[config.mk]
export PLATFORM = asap7
export DESIGN_NAME = alu_op_sequencer
export DESIGN_NICKNAME = d
export VERILOG_FILES = /design/src/rtl/alu_op_sequencer.sv
export SDC_FILE = /design/constraint.sdc
export NUM_CORES = 1
export LEC_CHECK = 0
export ABC_CLOCK_PERIOD_IN_PS = 228
export BUFFER_PORTS_ARGS = -buffer_cell BUFx2_ASAP7_75t_R
export CAP_MARGIN = 20
export CORE_MARGIN = 0.75
export CORE_UTILIZATION = 40
export CORNER = BC
export CTS_CLUSTER_SIZE = 12
export DETAILED_ROUTE_END_ITERATION = 7
export HOLD_SLACK_MARGIN = 6.0
export PLACE_DENSITY = 0.67
export SLEW_MARGIN = 10
export SYNTH_ARGS = -nofsm -noshare
export SYNTH_HDL_FRONTEND = slang
export SYNTH_SLANG_ARGS = --single-unit
[constraint.sdc]
# times in ps, capacitances in fF
create_clock -name clk -period 228 [get_ports clk]
set_clock_uncertainty 20 [all_clocks]
set_input_delay 22.8 -clock clk [delete_from_list [all_inputs] [get_ports clk]]
set_output_delay 22.8 -clock clk [all_outputs]
set_load 2 [all_outputs]
[src/rtl/alu_op_sequencer.sv]
// Initiator for the combinational ALU. It registers one operation, holds the ALU inputs for a settle
// window, captures the ALU outputs and returns them on a valid/ready response channel.
module alu_op_sequencer #(
   parameter int unsigned WIDTH         = 32,
   parameter int unsigned SETTLE_CYCLES = 4
) (
   input  logic             clk,
   input  logic             rst_n,

   input  logic             req_valid,
   output logic             req_ready,
   input  logic [WIDTH-1:0] req_a,
   input  logic [WIDTH-1:0] req_b,
   input  logic [2:0]       req_cmd,

   output logic [WIDTH-1:0] alu_operandA,
   output logic [WIDTH-1:0] alu_operandB,
   output logic [2:0]       alu_command,
   input  logic [WIDTH-1:0] alu_result,
   input  logic             alu_carryout,
   input  logic             alu_zero,
   input  logic             alu_overflow,

   output logic             rsp_valid,
   input  logic             rsp_ready,
   output logic [WIDTH-1:0] rsp_result,
   output logic [2:0]       rsp_flags,
   output logic [2:0]       rsp_cmd,

   output logic             busy,
   output logic [15:0]      op_count
);

   // state      | meaning
   // ST_IDLE    | ready for a request, ALU inputs hold the last operation
   // ST_SETTLE  | ALU inputs frozen, counting down the propagation window
   // ST_RESPOND | captured result offered on the response channel
   typedef enum logic [1:0] {
      ST_IDLE    = 2'd0,
      ST_SETTLE  = 2'd1,
      ST_RESPOND = 2'd2
   } state_t;

   // Terminal count is zero, so loading SETTLE_CYCLES-1 places the capture
   // exactly SETTLE_CYCLES edges after the accept edge.
   localparam logic [7:0] CNT_LOAD = 8'(SETTLE_CYCLES - 1);

   state_t             state_q, state_d;
   logic [7:0]         cnt_q, cnt_d;
   logic [WIDTH-1:0]   alu_a_q, alu_a_d;
   logic [WIDTH-1:0]   alu_b_q, alu_b_d;
   logic [2:0]         alu_cmd_q, alu_cmd_d;
   logic [WIDTH-1:0]   rsp_result_q, rsp_result_d;
   logic [2:0]         rsp_flags_q, rsp_flags_d;
   logic [2:0]         rsp_cmd_q, rsp_cmd_d;
   logic               rsp_valid_q, rsp_valid_d;
   logic [15:0]        op_count_q, op_count_d;

   always_comb begin
      state_d      = state_q;
      cnt_d        = cnt_q;
      alu_a_d      = alu_a_q;
      alu_b_d      = alu_b_q;
      alu_cmd_d    = alu_cmd_q;
      rsp_result_d = rsp_result_q;
      rsp_flags_d  = rsp_flags_q;
      rsp_cmd_d    = rsp_cmd_q;
      rsp_valid_d  = rsp_valid_q;
      op_count_d   = op_count_q;

      case (state_q)
         ST_IDLE: begin
            if (req_valid) begin
               alu_a_d   = req_a;
               alu_b_d   = req_b;
               alu_cmd_d = req_cmd;
               rsp_cmd_d = req_cmd;
               cnt_d     = CNT_LOAD;
               state_d   = ST_SETTLE;
            end
         end
         ST_SETTLE: begin
            if (cnt_q != 8'd0) begin
               cnt_d = cnt_q - 8'd1;
            end else begin
               rsp_result_d = alu_result;
               rsp_flags_d  = {alu_overflow, alu_zero, alu_carryout};
               rsp_valid_d  = 1'b1;
               state_d      = ST_RESPOND;
            end
         end
         ST_RESPOND: begin
            // Returning to IDLE here means a request waiting on this edge is taken one edge later.
            if (rsp_ready) begin
               rsp_valid_d = 1'b0;
               op_count_d  = op_count_q + 16'd1;
               state_d     = ST_IDLE;
            end
         end
         default: begin
            state_d     = ST_IDLE;
            rsp_valid_d = 1'b0;
         end
      endcase
   end

   always_ff @(posedge clk or negedge rst_n) begin
      if (!rst_n) begin
         state_q      <= ST_IDLE;
         cnt_q        <= 8'd0;
         alu_a_q      <= '0;
         alu_b_q      <= '0;
         alu_cmd_q    <= 3'd0;
         rsp_result_q <= '0;
         rsp_flags_q  <= 3'd0;
         rsp_cmd_q    <= 3'd0;
         rsp_valid_q  <= 1'b0;
         op_count_q   <= 16'd0;
      end else begin
         state_q      <= state_d;
         cnt_q        <= cnt_d;
         alu_a_q      <= alu_a_d;
         alu_b_q      <= alu_b_d;
         alu_cmd_q    <= alu_cmd_d;
         rsp_result_q <= rsp_result_d;
         rsp_flags_q  <= rsp_flags_d;
         rsp_cmd_q    <= rsp_cmd_d;
         rsp_valid_q  <= rsp_valid_d;
         op_count_q   <= op_count_d;
      end
   end

   assign req_ready    = (state_q == ST_IDLE);
   assign busy         = (state_q != ST_IDLE);
   assign alu_operandA = alu_a_q;
   assign alu_operandB = alu_b_q;
   assign alu_command  = alu_cmd_q;
   assign rsp_valid    = rsp_valid_q;
   assign rsp_result   = rsp_result_q;
   assign rsp_flags    = rsp_flags_q;
   assign rsp_cmd      = rsp_cmd_q;
   assign op_count     = op_count_q;

endmodule

Yosys cells after proc, flatten, opt, wreduce, memory -nomap -nowiden
Cells that the tools add are included.
Widths: inputs -> output; s select.
{ "word_totals": {"ff_bits": 129, "in_bits": 106, "out_inout_bits": 124, "wordCells": 39} }
{ "classes": {"addsub": 2, "eq_ne": 6, "mux": 10, "reduce_logical": 10, "bitwise_logic": 2} }
{ "ops": {"columns": ["op", "n"], "rows": [
  ["$add 16x1->16 const B", 1],
  ["$mux 8", 2],
  ["$pmux 8 s2", 1],
  ["$reduce_and 3->1", 3],
  ["$ne 2x2->1 const B", 4],
  ["$reduce_bool 8->1", 1],
  ["$sub 8x1->8 const B", 1],
  ["$mux 2", 3],
  ["$pmux 2 s3", 1],
  ["$reduce_and 2->1", 3],
  ["$reduce_bool 2->1", 2],
  ["$pmux 1 s3", 1],
  ["$eq 2x1->1 const B", 1],
  ["$eq 2x2->1 const B", 1],
  ["$logic_not 2->1", 1],
  ["$mux 1", 2],
  ["$not 1->1", 2]
]} }

Depth between registers and ports, before layout
Gate-level depths: netlist of run 1.
{ "depth": {"depth_word": 3, "depth_mapped": 7, "depth_no_buf": 4} }

Worst setup path before layout of run 1
Ideal clock, no wire load.
{ "synth_timing": {"path_kind": "register to register", "startpoint": "reg op_count_q[4], in the netlist op_count[4]", "endpoint": "reg op_count_q[9], in the netlist op_count[9]", "path_slack_ps": 25.9, "setup_time_ps": 15.3, "synth_period_minus_slack_ps": 202.1, "n_path_buf": 1, "stages_incl_launch_ff": 6, "t_arrival_ps": 166.8, "path_cell_list": "DFFASRHQNx1 -> OR4x1 -> OR5x1 -> BUFx6f -> OR4x1 -> XNOR2x1"} }
{ "synth_via": {"elab_chain_cells": 1} }
{ "synth_rtl": {"columns": ["element", "line_no", "source"], "rows": [
  ["start: declaration", "57", "logic [15:0] op_count_q, op_count_d;"],
  ["start signal: assignment", "129", "op_count_q <= op_count_d;"],
  ["$add 16x1->16", "96", "op_count_d = op_count_q + 16'd1;"]
]} }
Every way passes these cells.
A chain may end at the register's enable or synchronous reset.

Final worst setup path of run 1
{ "layout_timing": {"startpoint": "reg op_count_q[3], in the netlist op_count[3]", "endpoint": "reg op_count_q[12], in the netlist op_count[12]"} }
The elaborated chain is that of the path after synthesis.

==> flow_summary_export.csv, run 1 <==
group,metric,value,unit
detailed_routing,wl,2490,um
clock_network,cts-resized-gates,0,
floorplan,die_x,15.9,um
pwr,p_per_area,32600,mW/mm^2
critical_path,r2r_slack,10,ps
final_layout,area_growth,78.6,%
pwr,ir_worst_vdd,11.3,mV
sta,clock.fmax,4580,MHz
critical_path,cp-start-kind,"flip-flop",
clock_network,cts_hold_buf,213,
sta,timing.final.crit_period,218,ps
placed_design,globalplace.congestion,0.539,
logic_synthesis,synthTopCellsByArea,"DFFASRHQNx1, AO21x1, NOR2x1, INVx1, BUFx2",
sta,final_max_slew_viol_count,0,
detailed_routing,wl_m4,224,um
floorplan,core,206,um^2
clock_network,cts_tree,"done",
detailed_routing,drtAntennaViolNets,0,
critical_path,r2r_cells,5,
global_routing,grt.overflow.total,0,
min_path,hp-start,"alu_result[26]",
logic_synthesis,ys_seq_elements,129,
floorplan,ioPinCount,230,
global_routing,grt_pass1_vias,6915,
logic_synthesis,syn_area,83.2,um^2
floorplan,dieArea,253,um^2
logic_synthesis,yosysTopAreaCellShare,0.588,
pwr,p_sw_frac,0.364,
pwr,power_frac_comb,0.476,
sta,finalSetupTns,0,ps
final_layout,num-fill-cells,873,
sta,holdWs,-20.6,ps
final_layout,fin_nets,1513,
final_layout,num_antenna_cells,0,
critical_path,cp_max_fo,7,
clock_network,insertion_delay,62,ps
floorplan,placementRows,53,
pwr,p_leak,73.1,nW
run_status,outcome,"complete, but fails checks",
critical_path,critPathKind,"flip-flop to flip-flop",
critical_path,reg2reg_to,"op_count[12]",
clock_network,cts_made_buffers,17,
placed_design,hpwl,1300,um
placed_design,dp_slack,14.0,ps
pwr,power.total,4.84,mW
clock_network,cts_setup_buffers,0,
detailed_routing,firstDrtPassIters,4,
run,max_cap_violations,0,
detailed_routing,vias_per_cell,5.51,
clock_network,htree_levels,4,
floorplan,die_h,15.9,um
min_path,worst_hold_path_type,"input port to flip-flop",
clock_network,clock_path_buffers,2,
detailed_routing,wl_per_cell,1.63,um
global_routing,gr-usage-all-layers,0.0942,
sta,tightest_slew,119,ps
global_routing,grt_max_degree,36,
pwr,power_switching,1.76,mW
pwr,clkPwrFrac,0.193,
detailed_routing,wl_m3,1350,um
sta,slew_headroom,0.629,
critical_path,cp.arrival,244,ps
detailed_routing,initialDrtViolationCount,103,
clock_network,path_clk_slew,12,ps
logic_synthesis,yosysWarnings,1,
sta,final.setup.worst_slack,9.59,ps
sta,final_hold_viol_count,18,
pwr,seqPwrFrac,0.332,
min_path,hold_end,"rsp_result[26]",
placed_design,dp_cells,1025,
detailed_routing,drcViolationCount,0,
logic_synthesis,yosysTopAreaCell,"DFFASRHQNx1",
logic_synthesis,yosysSeqAreaShare,0.588,
logic_synthesis,synthDistinctLibCells,27,
critical_path,timing.rr.start,"op_count[3]",
clock_network,cts-root-buf,"BUFx4",
logic_synthesis,synth.avg_cell_area,0.148,um^2
sta,rsz0062_at_grt,"false",
clock_network,clkSinkCount,129,
sta,setup_viol,0,
final_layout,stdcell_count,1526,
detailed_routing,wl_m2,734,um
final_layout,layout-drive-gt1-share,0.554,
placed_design,portBuffers,229,
logic_synthesis,syn_inst,564,
pwr,intPower,3.08,mW
global_routing,grt_pass1_wl,3060,um
detailed_routing,vias,8415,
run_status,failed_checks,"hold timing",
min_path,holdPathStages,4,
critical_path,required,253,ps
floorplan,start_util,0.405,
sta,period_share,0.958,
critical_path,cp-end-kind,"flip-flop",
-- worst max-delay path, stage by stage (launching register included) --
cell	delay (ps)
DFFASRHQNx1	46
OR4x1	28
OR5x1	45
BUFx6f	21
OR4x1	30
XNOR2x1	10
-- sequential cells by signal (all words and copies together), names as in the netlist --
name,flops
rsp_valid,1
cnt_q,8
op_count,16
rsp_cmd,3
state_q,2
alu_operandB,32
rsp_result,32
alu_operandA,32
rsp_flags,3
-- how the worst max path moves through the flow --
stage	start	end	slack, ps	cells past startpoint
6_report	op_count[3]	op_count[12]	10	5
5_1_grt	state_q[0]	busy	2	4
4_1_cts	state_q[0]	busy	7	4
3_5_place_dp	op_count[3]	op_count[12]	14	5
3_3_place_gp	op_count[3]	op_count[12]	17	5
2_1_floorplan	op_count[4]	op_count[9]	26	5
-- layout make-up --
cell class / instances / area, um^2 / share of cell area
Clock buffer: 22 / 4.32 / 0.0290
Clock inverter: 10 / 0.875 / 0.00589
Inverter: 125 / 5.47 / 0.0368
Multi-Input combinational cell: 279 / 26.5 / 0.178
Sequential cell: 129 / 48.9 / 0.329
Tap cell: 106 / 3.09 / 0.0208
Tie cell: 129 / 5.64 / 0.0380
Timing Repair Buffer: 726 / 53.8 / 0.362
-- synth_stat cells --
library cell,count
OR4x2,1
AND3x1,8
XNOR2x2,7
AND5x1,1
BUFx2,22
OA21x2,2
AO21x1,107
XNOR2x1,5
NAND2x1,3
OR5x1,2
OR4x1,6
NOR2x1,103
AND2x2,8
AND4x1,3
BUFx3,6
INVx1,125
OR2x2,5
DFFASRHQNx1,129
TIEHIx1,1
AOI21x1,2
OR3x4,1
OR3x1,2
BUFx6f,2
NOR3x1,1
AOI211x1,4
OR3x2,2
OAI21x1,6
-- cell families after synthesis --
family          Yosys count  synth area share
xor+xnor                 12            0.0240
buf+inv                 155            0.0948
simple gates            146             0.158
compound gates          121             0.135
other cells               1          0.000526
flops                   129             0.588
-- cell usage in the layout (no fill, tap or decap), types with 4 or more instances in the layout --
cell type and n:
BUFx2 698, OR2x2 5, DFFASRHQNx1 129, OR4x1 6, INVx1 125, AND3x1 7, BUFx6f 8, XNOR2x1 5
TIEHIx1 129, AND2x2 8, AO21x1 107, NOR2x1 103, XNOR2x2 7, OAI21x1 6, INVx5 4, AOI211x1 4
INVx3 4, BUFx10 16, BUFx3 21
-- power by group through the flow --
stage / logic [mW] / clock network [mW] / registers [mW]
floorplan: 1.33 / 0 / 1.58
global placement: 1.88 / 0 / 1.60
detailed placement: 1.89 / 0 / 1.60
CTS: 2.14 / 0.941 / 1.59
global route: 2.41 / 0.967 / 1.62
finish: 2.30 / 0.933 / 1.61
-- per-stage QoR --
step,area (um^2),utilization
floorplan,88.8,-
detailed placement,109,0.531
global route,149,0.723
finish,149,0.723
global placement,109,0.531
CTS,130,0.632
-- metal layers --
layer  vias to the layer above  track usage  part of all wire
M7                           -            0                 0
M6                           0            0                 0
M5                           0       0.0420             0.073
M4                         182       0.0301             0.090
M3                         572        0.194              0.54
M2                        4397        0.197              0.29
M1                        3264            -                 -
Power figures use the tool's default switching activity.
==> inputs of run 2 (changes only) <==
- ABC_CLOCK_PERIOD_IN_PS: 228 -> 190
- PLACE_DENSITY: 0.67 -> 0.69
- clock period: 228 -> 190 ps (I/O delays scaled with it)
==> run 2 against run 1 <==
Compared with the run above:
- worst hold slack got worse by 3.6 ps
- maximum frequency increased by 4.4%
- worst setup slack got worse by 29 ps
- via count increased by 8.1%
- cell area increased by 5.8%
- the flow finishes with violations (hold timing, setup timing)
- largest power group unchanged
- sequential power increased by 21%
- die area unchanged
- wire length increased by 16%
==> flow_summary_export.csv, run 2 (synthesis gave the netlist of run 1 again) <==
group,metric,value,unit
detailed_routing,wl_per_cell,1.82,um
clock_network,htree_levels,4,
placed_design,portBuffers,229,
final_layout,seq_area,48.9,um^2
detailed_routing,initialDrtViolationCount,189,
clock_network,cts_made_buffers,17,
sta,final_max_slew_viol_count,0,
pwr,clkPwrFrac,0.173,
sta,setup_viol,71,
critical_path,cp_max_fo,6,
clock_network,cts-root-buf,"BUFx4",
detailed_routing,wl,2900,um
pwr,p_per_area,37900,mW/mm^2
sta,timing.final.crit_period,209,ps
placed_design,globalplace.congestion,0.558,
floorplan,die_h,15.9,um
sta,rsz0062_at_grt,"true",
sta,clock.fmax,4780,MHz
clock_network,clock_path_buffers,2,
sta,tightest_slew,128,ps
final_layout,layout_common_cells,"BUFx2, DFFASRHQNx1, TIEHIx1",
global_routing,grt_pass1_wl,3270,um
sta,finalSetupTns,-568,ps
floorplan,ioPinCount,230,
clock_network,clkSinkCount,129,
floorplan,placementRows,53,
critical_path,critPathKind,"flip-flop to flip-flop",
floorplan,core,206,um^2
final_layout,multi_input_area,27.7,um^2
run_status,outcome,"complete, but fails checks",
clock_network,cts_tree,"done",
pwr,power.total,5.95,mW
detailed_routing,vias,9094,
pwr,p_leak,83.2,nW
final_layout,layout-drive-gt1-share,0.588,
detailed_routing,drtAntennaViolNets,0,
sta,period_share,1.10,
critical_path,cp-end-kind,"flip-flop",
clock_network,path_clk_slew,11,ps
critical_path,cp.arrival,245,ps
sta,final_hold_viol_count,12,
global_routing,gr-usage-all-layers,0.102,
pwr,seqPwrFrac,0.327,
final_layout,num_antenna_cells,0,
detailed_routing,firstDrtPassIters,4,
sta,holdWs,-24.2,ps
final_layout,mostFrequentLayoutCell,"BUFx2",
min_path,worst_hold_path_type,"input port to flip-flop",
run_status,failed_checks,"hold timing, setup timing",
final_layout,stdcell_count,1591,
global_routing,grt.overflow.total,0,
global_routing,grt_pass1_vias,7140,
floorplan,start_util,0.405,
global_routing,grt_max_degree,31,
floorplan,dieArea,253,um^2
run,max_cap_violations,0,
final_layout,area_growth,88.9,%
sta,final.setup.worst_slack,-19.2,ps
floorplan,die_x,15.9,um
pwr,power_switching,2.23,mW
critical_path,cp-start-kind,"flip-flop",
sta,slew_headroom,0.600,
detailed_routing,drcViolationCount,0,
final_layout,stdcell_area,157,um^2
placed_design,dp_cells,1042,
detailed_routing,vias_per_cell,5.72,
pwr,p_sw_frac,0.374,
pwr,intPower,3.72,mW
placed_design,place_area,111,um^2
pwr,power_frac_comb,0.500,
final_layout,num-fill-cells,822,
final_layout,fin_util,0.765,
final_layout,fin_nets,1578,
placed_design,dp_slack,-9.60,ps
placed_design,hpwl,1360,um
critical_path,required,226,ps
clock_network,insertion_delay,62,ps
pwr,ir_worst_vdd,12.1,mV
## run 2: routing by layer
layer	track usage	part of all wire	wire length [um]	up-vias
M1	-	-	-	3401
M5	0.0392	0.067	195	2
M7	0	0	0	-
M4	0.0280	0.098	284	226
M3	0.217	0.55	1610	708
M2	0.212	0.28	812	4757
M6	0	0	0	0
## run 2: repair_timing
action / CTS / global route
gates resized for setup: 24 / 61
pin swaps: 10 / 13
hold buffers: 220 / 267
gates cloned: 5 / 6
setup buffers: 9 / 12
endpoints found under the setup margin: 111 / 77
endpoints found under the hold margin: 250 / 101
## run 2: path summary, 6_finish.rpt
| path | from | slack (ps) | end | cells after the start |
|---|---|---|---|---|
| worst min-delay path | alu_result[15] | -24 | rsp_result[15] | 4 |
| worst min register to register | op_count[15] | 23 | op_count[15] | 2 |
| max in group asynchronous | rst_n | 58 | rsp_result[22] | 7 |
| worst max register to register | cnt_q[6] | -19 | rsp_result[19] | 6 |
| min in group asynchronous | rst_n | 15 | alu_operandB[25] | 6 |
| worst max-delay path | cnt_q[6] | -19 | rsp_result[19] | 6 |
## run 2: cell type report
cell class / count / share of cell area
Clock buffer: 20 / 0.0235
Tie cell: 129 / 0.0359
Timing Repair Buffer: 789 / 0.391
Sequential cell: 129 / 0.311
Inverter: 125 / 0.0354
Clock inverter: 12 / 0.00649
Multi-Input combinational cell: 281 / 0.176
Tap cell: 106 / 0.0197
## run 2: power by group through the flow
stage	Clock, mW	Sequential, mW	Combinational [mW]
global placement	0	1.92	2.31
CTS	1.03	1.90	2.57
detailed placement	0	1.92	2.33
finish	1.03	1.95	2.98
floorplan	0	1.90	1.63
global route	1.06	1.97	3.08
## run 2: critical path, cell delays in order, from the launching register on
cell	delay, ps
DFFASRHQNx1	50
AND4x1	29
AND4x2	36
BUFx6f	20
BUFx12f	17
NOR2x1	8
AO21x1	17
==> inputs of run 3 (changes only) <==
- ABC_CLOCK_PERIOD_IN_PS: 190 -> 220
- PLACE_DENSITY: 0.69 -> default
- PLACE_DENSITY_LB_ADDON: default -> 0.12
- clock period: 190 -> 220 ps (I/O delays scaled with it)
==> run 3 against run 2 <==
Compared with the run above:
- the flow finishes with violations (hold timing)
- sequential power down 15%
- clock power is 9% lower
- first-iteration DRC count fell by 26%
- wire length down 21%
- non-clock buffer count fell by 60
- global-route usage shrank 1.1 points
- worst setup slack better by 28 ps
- largest power group unchanged
==> flow_summary_export.csv, run 3 (synthesis gave the netlist of run 1 again) <==
group,metric,value,unit
run_status,outcome,"complete, but fails checks",
run_status,failed_checks,"hold timing",
sta,timing.final.crit_period,211,ps
global_routing,grt.overflow.total,0,
run,max_cap_violations,0,
sta,tightest_slew,105,ps
critical_path,required,245,ps
clock_network,cts_made_buffers,17,
critical_path,worstPathCellList,"OR4x1 -> OR5x1 -> BUFx3 -> OR4x1 -> XNOR2x1",
pwr,p_leak,73.3,nW
detailed_routing,drtAntennaViolNets,0,
floorplan,die_h,15.9,um
detailed_routing,vias_per_cell,5.38,
critical_path,r2r_cells,5,
clock_network,clkSinkCount,129,
critical_path,cpMaxStageDelayCell,"DFFASRHQNx1",
global_routing,grt_pass1_wl,2960,um
floorplan,placementRows,53,
critical_path,path_common_cell,"OR4x1",
final_layout,num-fill-cells,982,
pwr,p_per_area,32600,mW/mm^2
sta,final.setup.worst_slack,9.12,ps
detailed_routing,drcViolationCount,0,
sta,clock.fmax,4740,MHz
clock_network,htree_levels,4,
detailed_routing,wl_m2,736,um
final_layout,layout_common_cells,"BUFx2, DFFASRHQNx1, TIEHIx1",
sta,finalSetupTns,0,ps
placed_design,dp_slack,13.6,ps
global_routing,grt_max_degree,31,
min_path,hp-start,"alu_result[1]",
critical_path,crit_start,"op_count[3]",
pwr,ir_worst_vdd,10.8,mV
clock_network,cts-root-buf,"BUFx4",
detailed_routing,vias,8225,
final_layout,fin_nets,1516,
placed_design,hpwl,1300,um
critical_path,timing.rr.start,"op_count[3]",
critical_path,crit_cells,5,
min_path,holdPathStages,4,
final_layout,layout-drive-gt1-share,0.554,
final_layout,mostFrequentLayoutCell,"BUFx2",
detailed_routing,wl_m4,207,um
placed_design,dp_cells,1026,
clock_network,cts-resized-gates,0,
sta,slew_headroom,0.673,
clock_network,path_clk_slew,12,ps
sta,final_hold_viol_count,27,
detailed_routing,wl_m3,1210,um
pwr,power.total,4.85,mW
global_routing,gr-usage-all-layers,0.0905,
final_layout,stdcell_area,149,um^2
floorplan,die_x,15.9,um
detailed_routing,firstDrtPassIters,4,
sta,holdWs,-20.6,ps
critical_path,cp_max_fo,7,
critical_path,cp-start-kind,"flip-flop",
clock_network,clock_path_buffers,2,
floorplan,start_util,0.405,
clock_network,insertion_delay,61,ps
detailed_routing,wl,2300,um
placed_design,globalplace.congestion,0.544,
final_layout,area_growth,78.8,%
floorplan,ioPinCount,230,
detailed_routing,initialDrtViolationCount,139,
floorplan,core,206,um^2
critical_path,worst-path-buf-inv,1,
sta,final_max_slew_viol_count,0,
critical_path,slowest_delay,45,ps
clock_network,cts_tree,"done",
sta,period_share,0.959,
critical_path,critPathKind,"flip-flop to flip-flop",
min_path,worst_hold_path_type,"input port to flip-flop",
critical_path,cp-end-kind,"flip-flop",
final_layout,stdcell_count,1529,
critical_path,cp.arrival,236,ps
sta,setup_viol,0,
critical_path,crit_family,"simple AND/OR/NAND/NOR gates",
placed_design,portBuffers,229,
placed_design,place_area,109,um^2
global_routing,grt_pass1_vias,6724,
detailed_routing,wl_per_cell,1.50,um
floorplan,dieArea,253,um^2
final_layout,num_antenna_cells,0,
sta,rsz0062_at_grt,"false",
==> run 3: changes by cell type in the layout (fill, tap and decap cells not counted), sizes merged <==
cell,previous run,this run
BUF,809,751
AND3,10,8
INV,137,135
==> run 3: final cells by class <==
type | instances | area [um^2] | share of cell area
repair buffers | 729 | 54.1 | 0.364
flip-flops and latches | 129 | 48.9 | 0.329
multi-input cells | 279 | 26.5 | 0.178
tie cells | 129 | 5.64 | 0.0379
inverters | 125 | 5.47 | 0.0368
clock buffers | 22 | 4.16 | 0.0279
well taps | 106 | 3.09 | 0.0208
clock inverters | 10 | 0.889 | 0.00598
==> run 3: final timing paths <==
kind	endpoint	slack (ps)
max in group asynchronous	op_count[2]	90
min in group asynchronous	alu_operandB[9]	12
min reg2reg	op_count[15]	23
max reg2reg	op_count[15]	9
min	rsp_result[1]	-21
max	op_count[15]	9
==> run 3: layer usage <==
layer,vias to the layer above,part of all wire,track usage
M7,-,0,0
M6,0,0,0
M5,0,0.062,0.0390
M4,163,0.090,0.0274
M3,500,0.53,0.183
M2,4292,0.32,0.196
M1,3270,-,-
==> run 3: metrics by stage <==
step,utilization,hold slack [ps]
after detailed placement,0.532,11.6
after floorplan,-,-14.9
final,0.724,-20.6
after CTS,0.633,-46.5
after global placement,0.532,11.3
after global routing,0.724,-23.7
==> run 3: worst min-delay path: stages <==
cell	delay, ps
BUFx2	10
BUFx2	12
BUFx2	12
AO21x1	14
==> run 3: report_power, final <==
group          switching (mW)  total, mW  internal [mW]
logic                    1.09       2.27           1.18
registers               0.285       1.65           1.36
clock network           0.388      0.937          0.549
total                    1.76       4.85           3.09
==> run 3: what timing repair did <==
action,CTS,global route
hold buffers,214,256
setup buffers,1,0
endpoints found under the hold margin,252,119
setup endpoints to repair,2,0
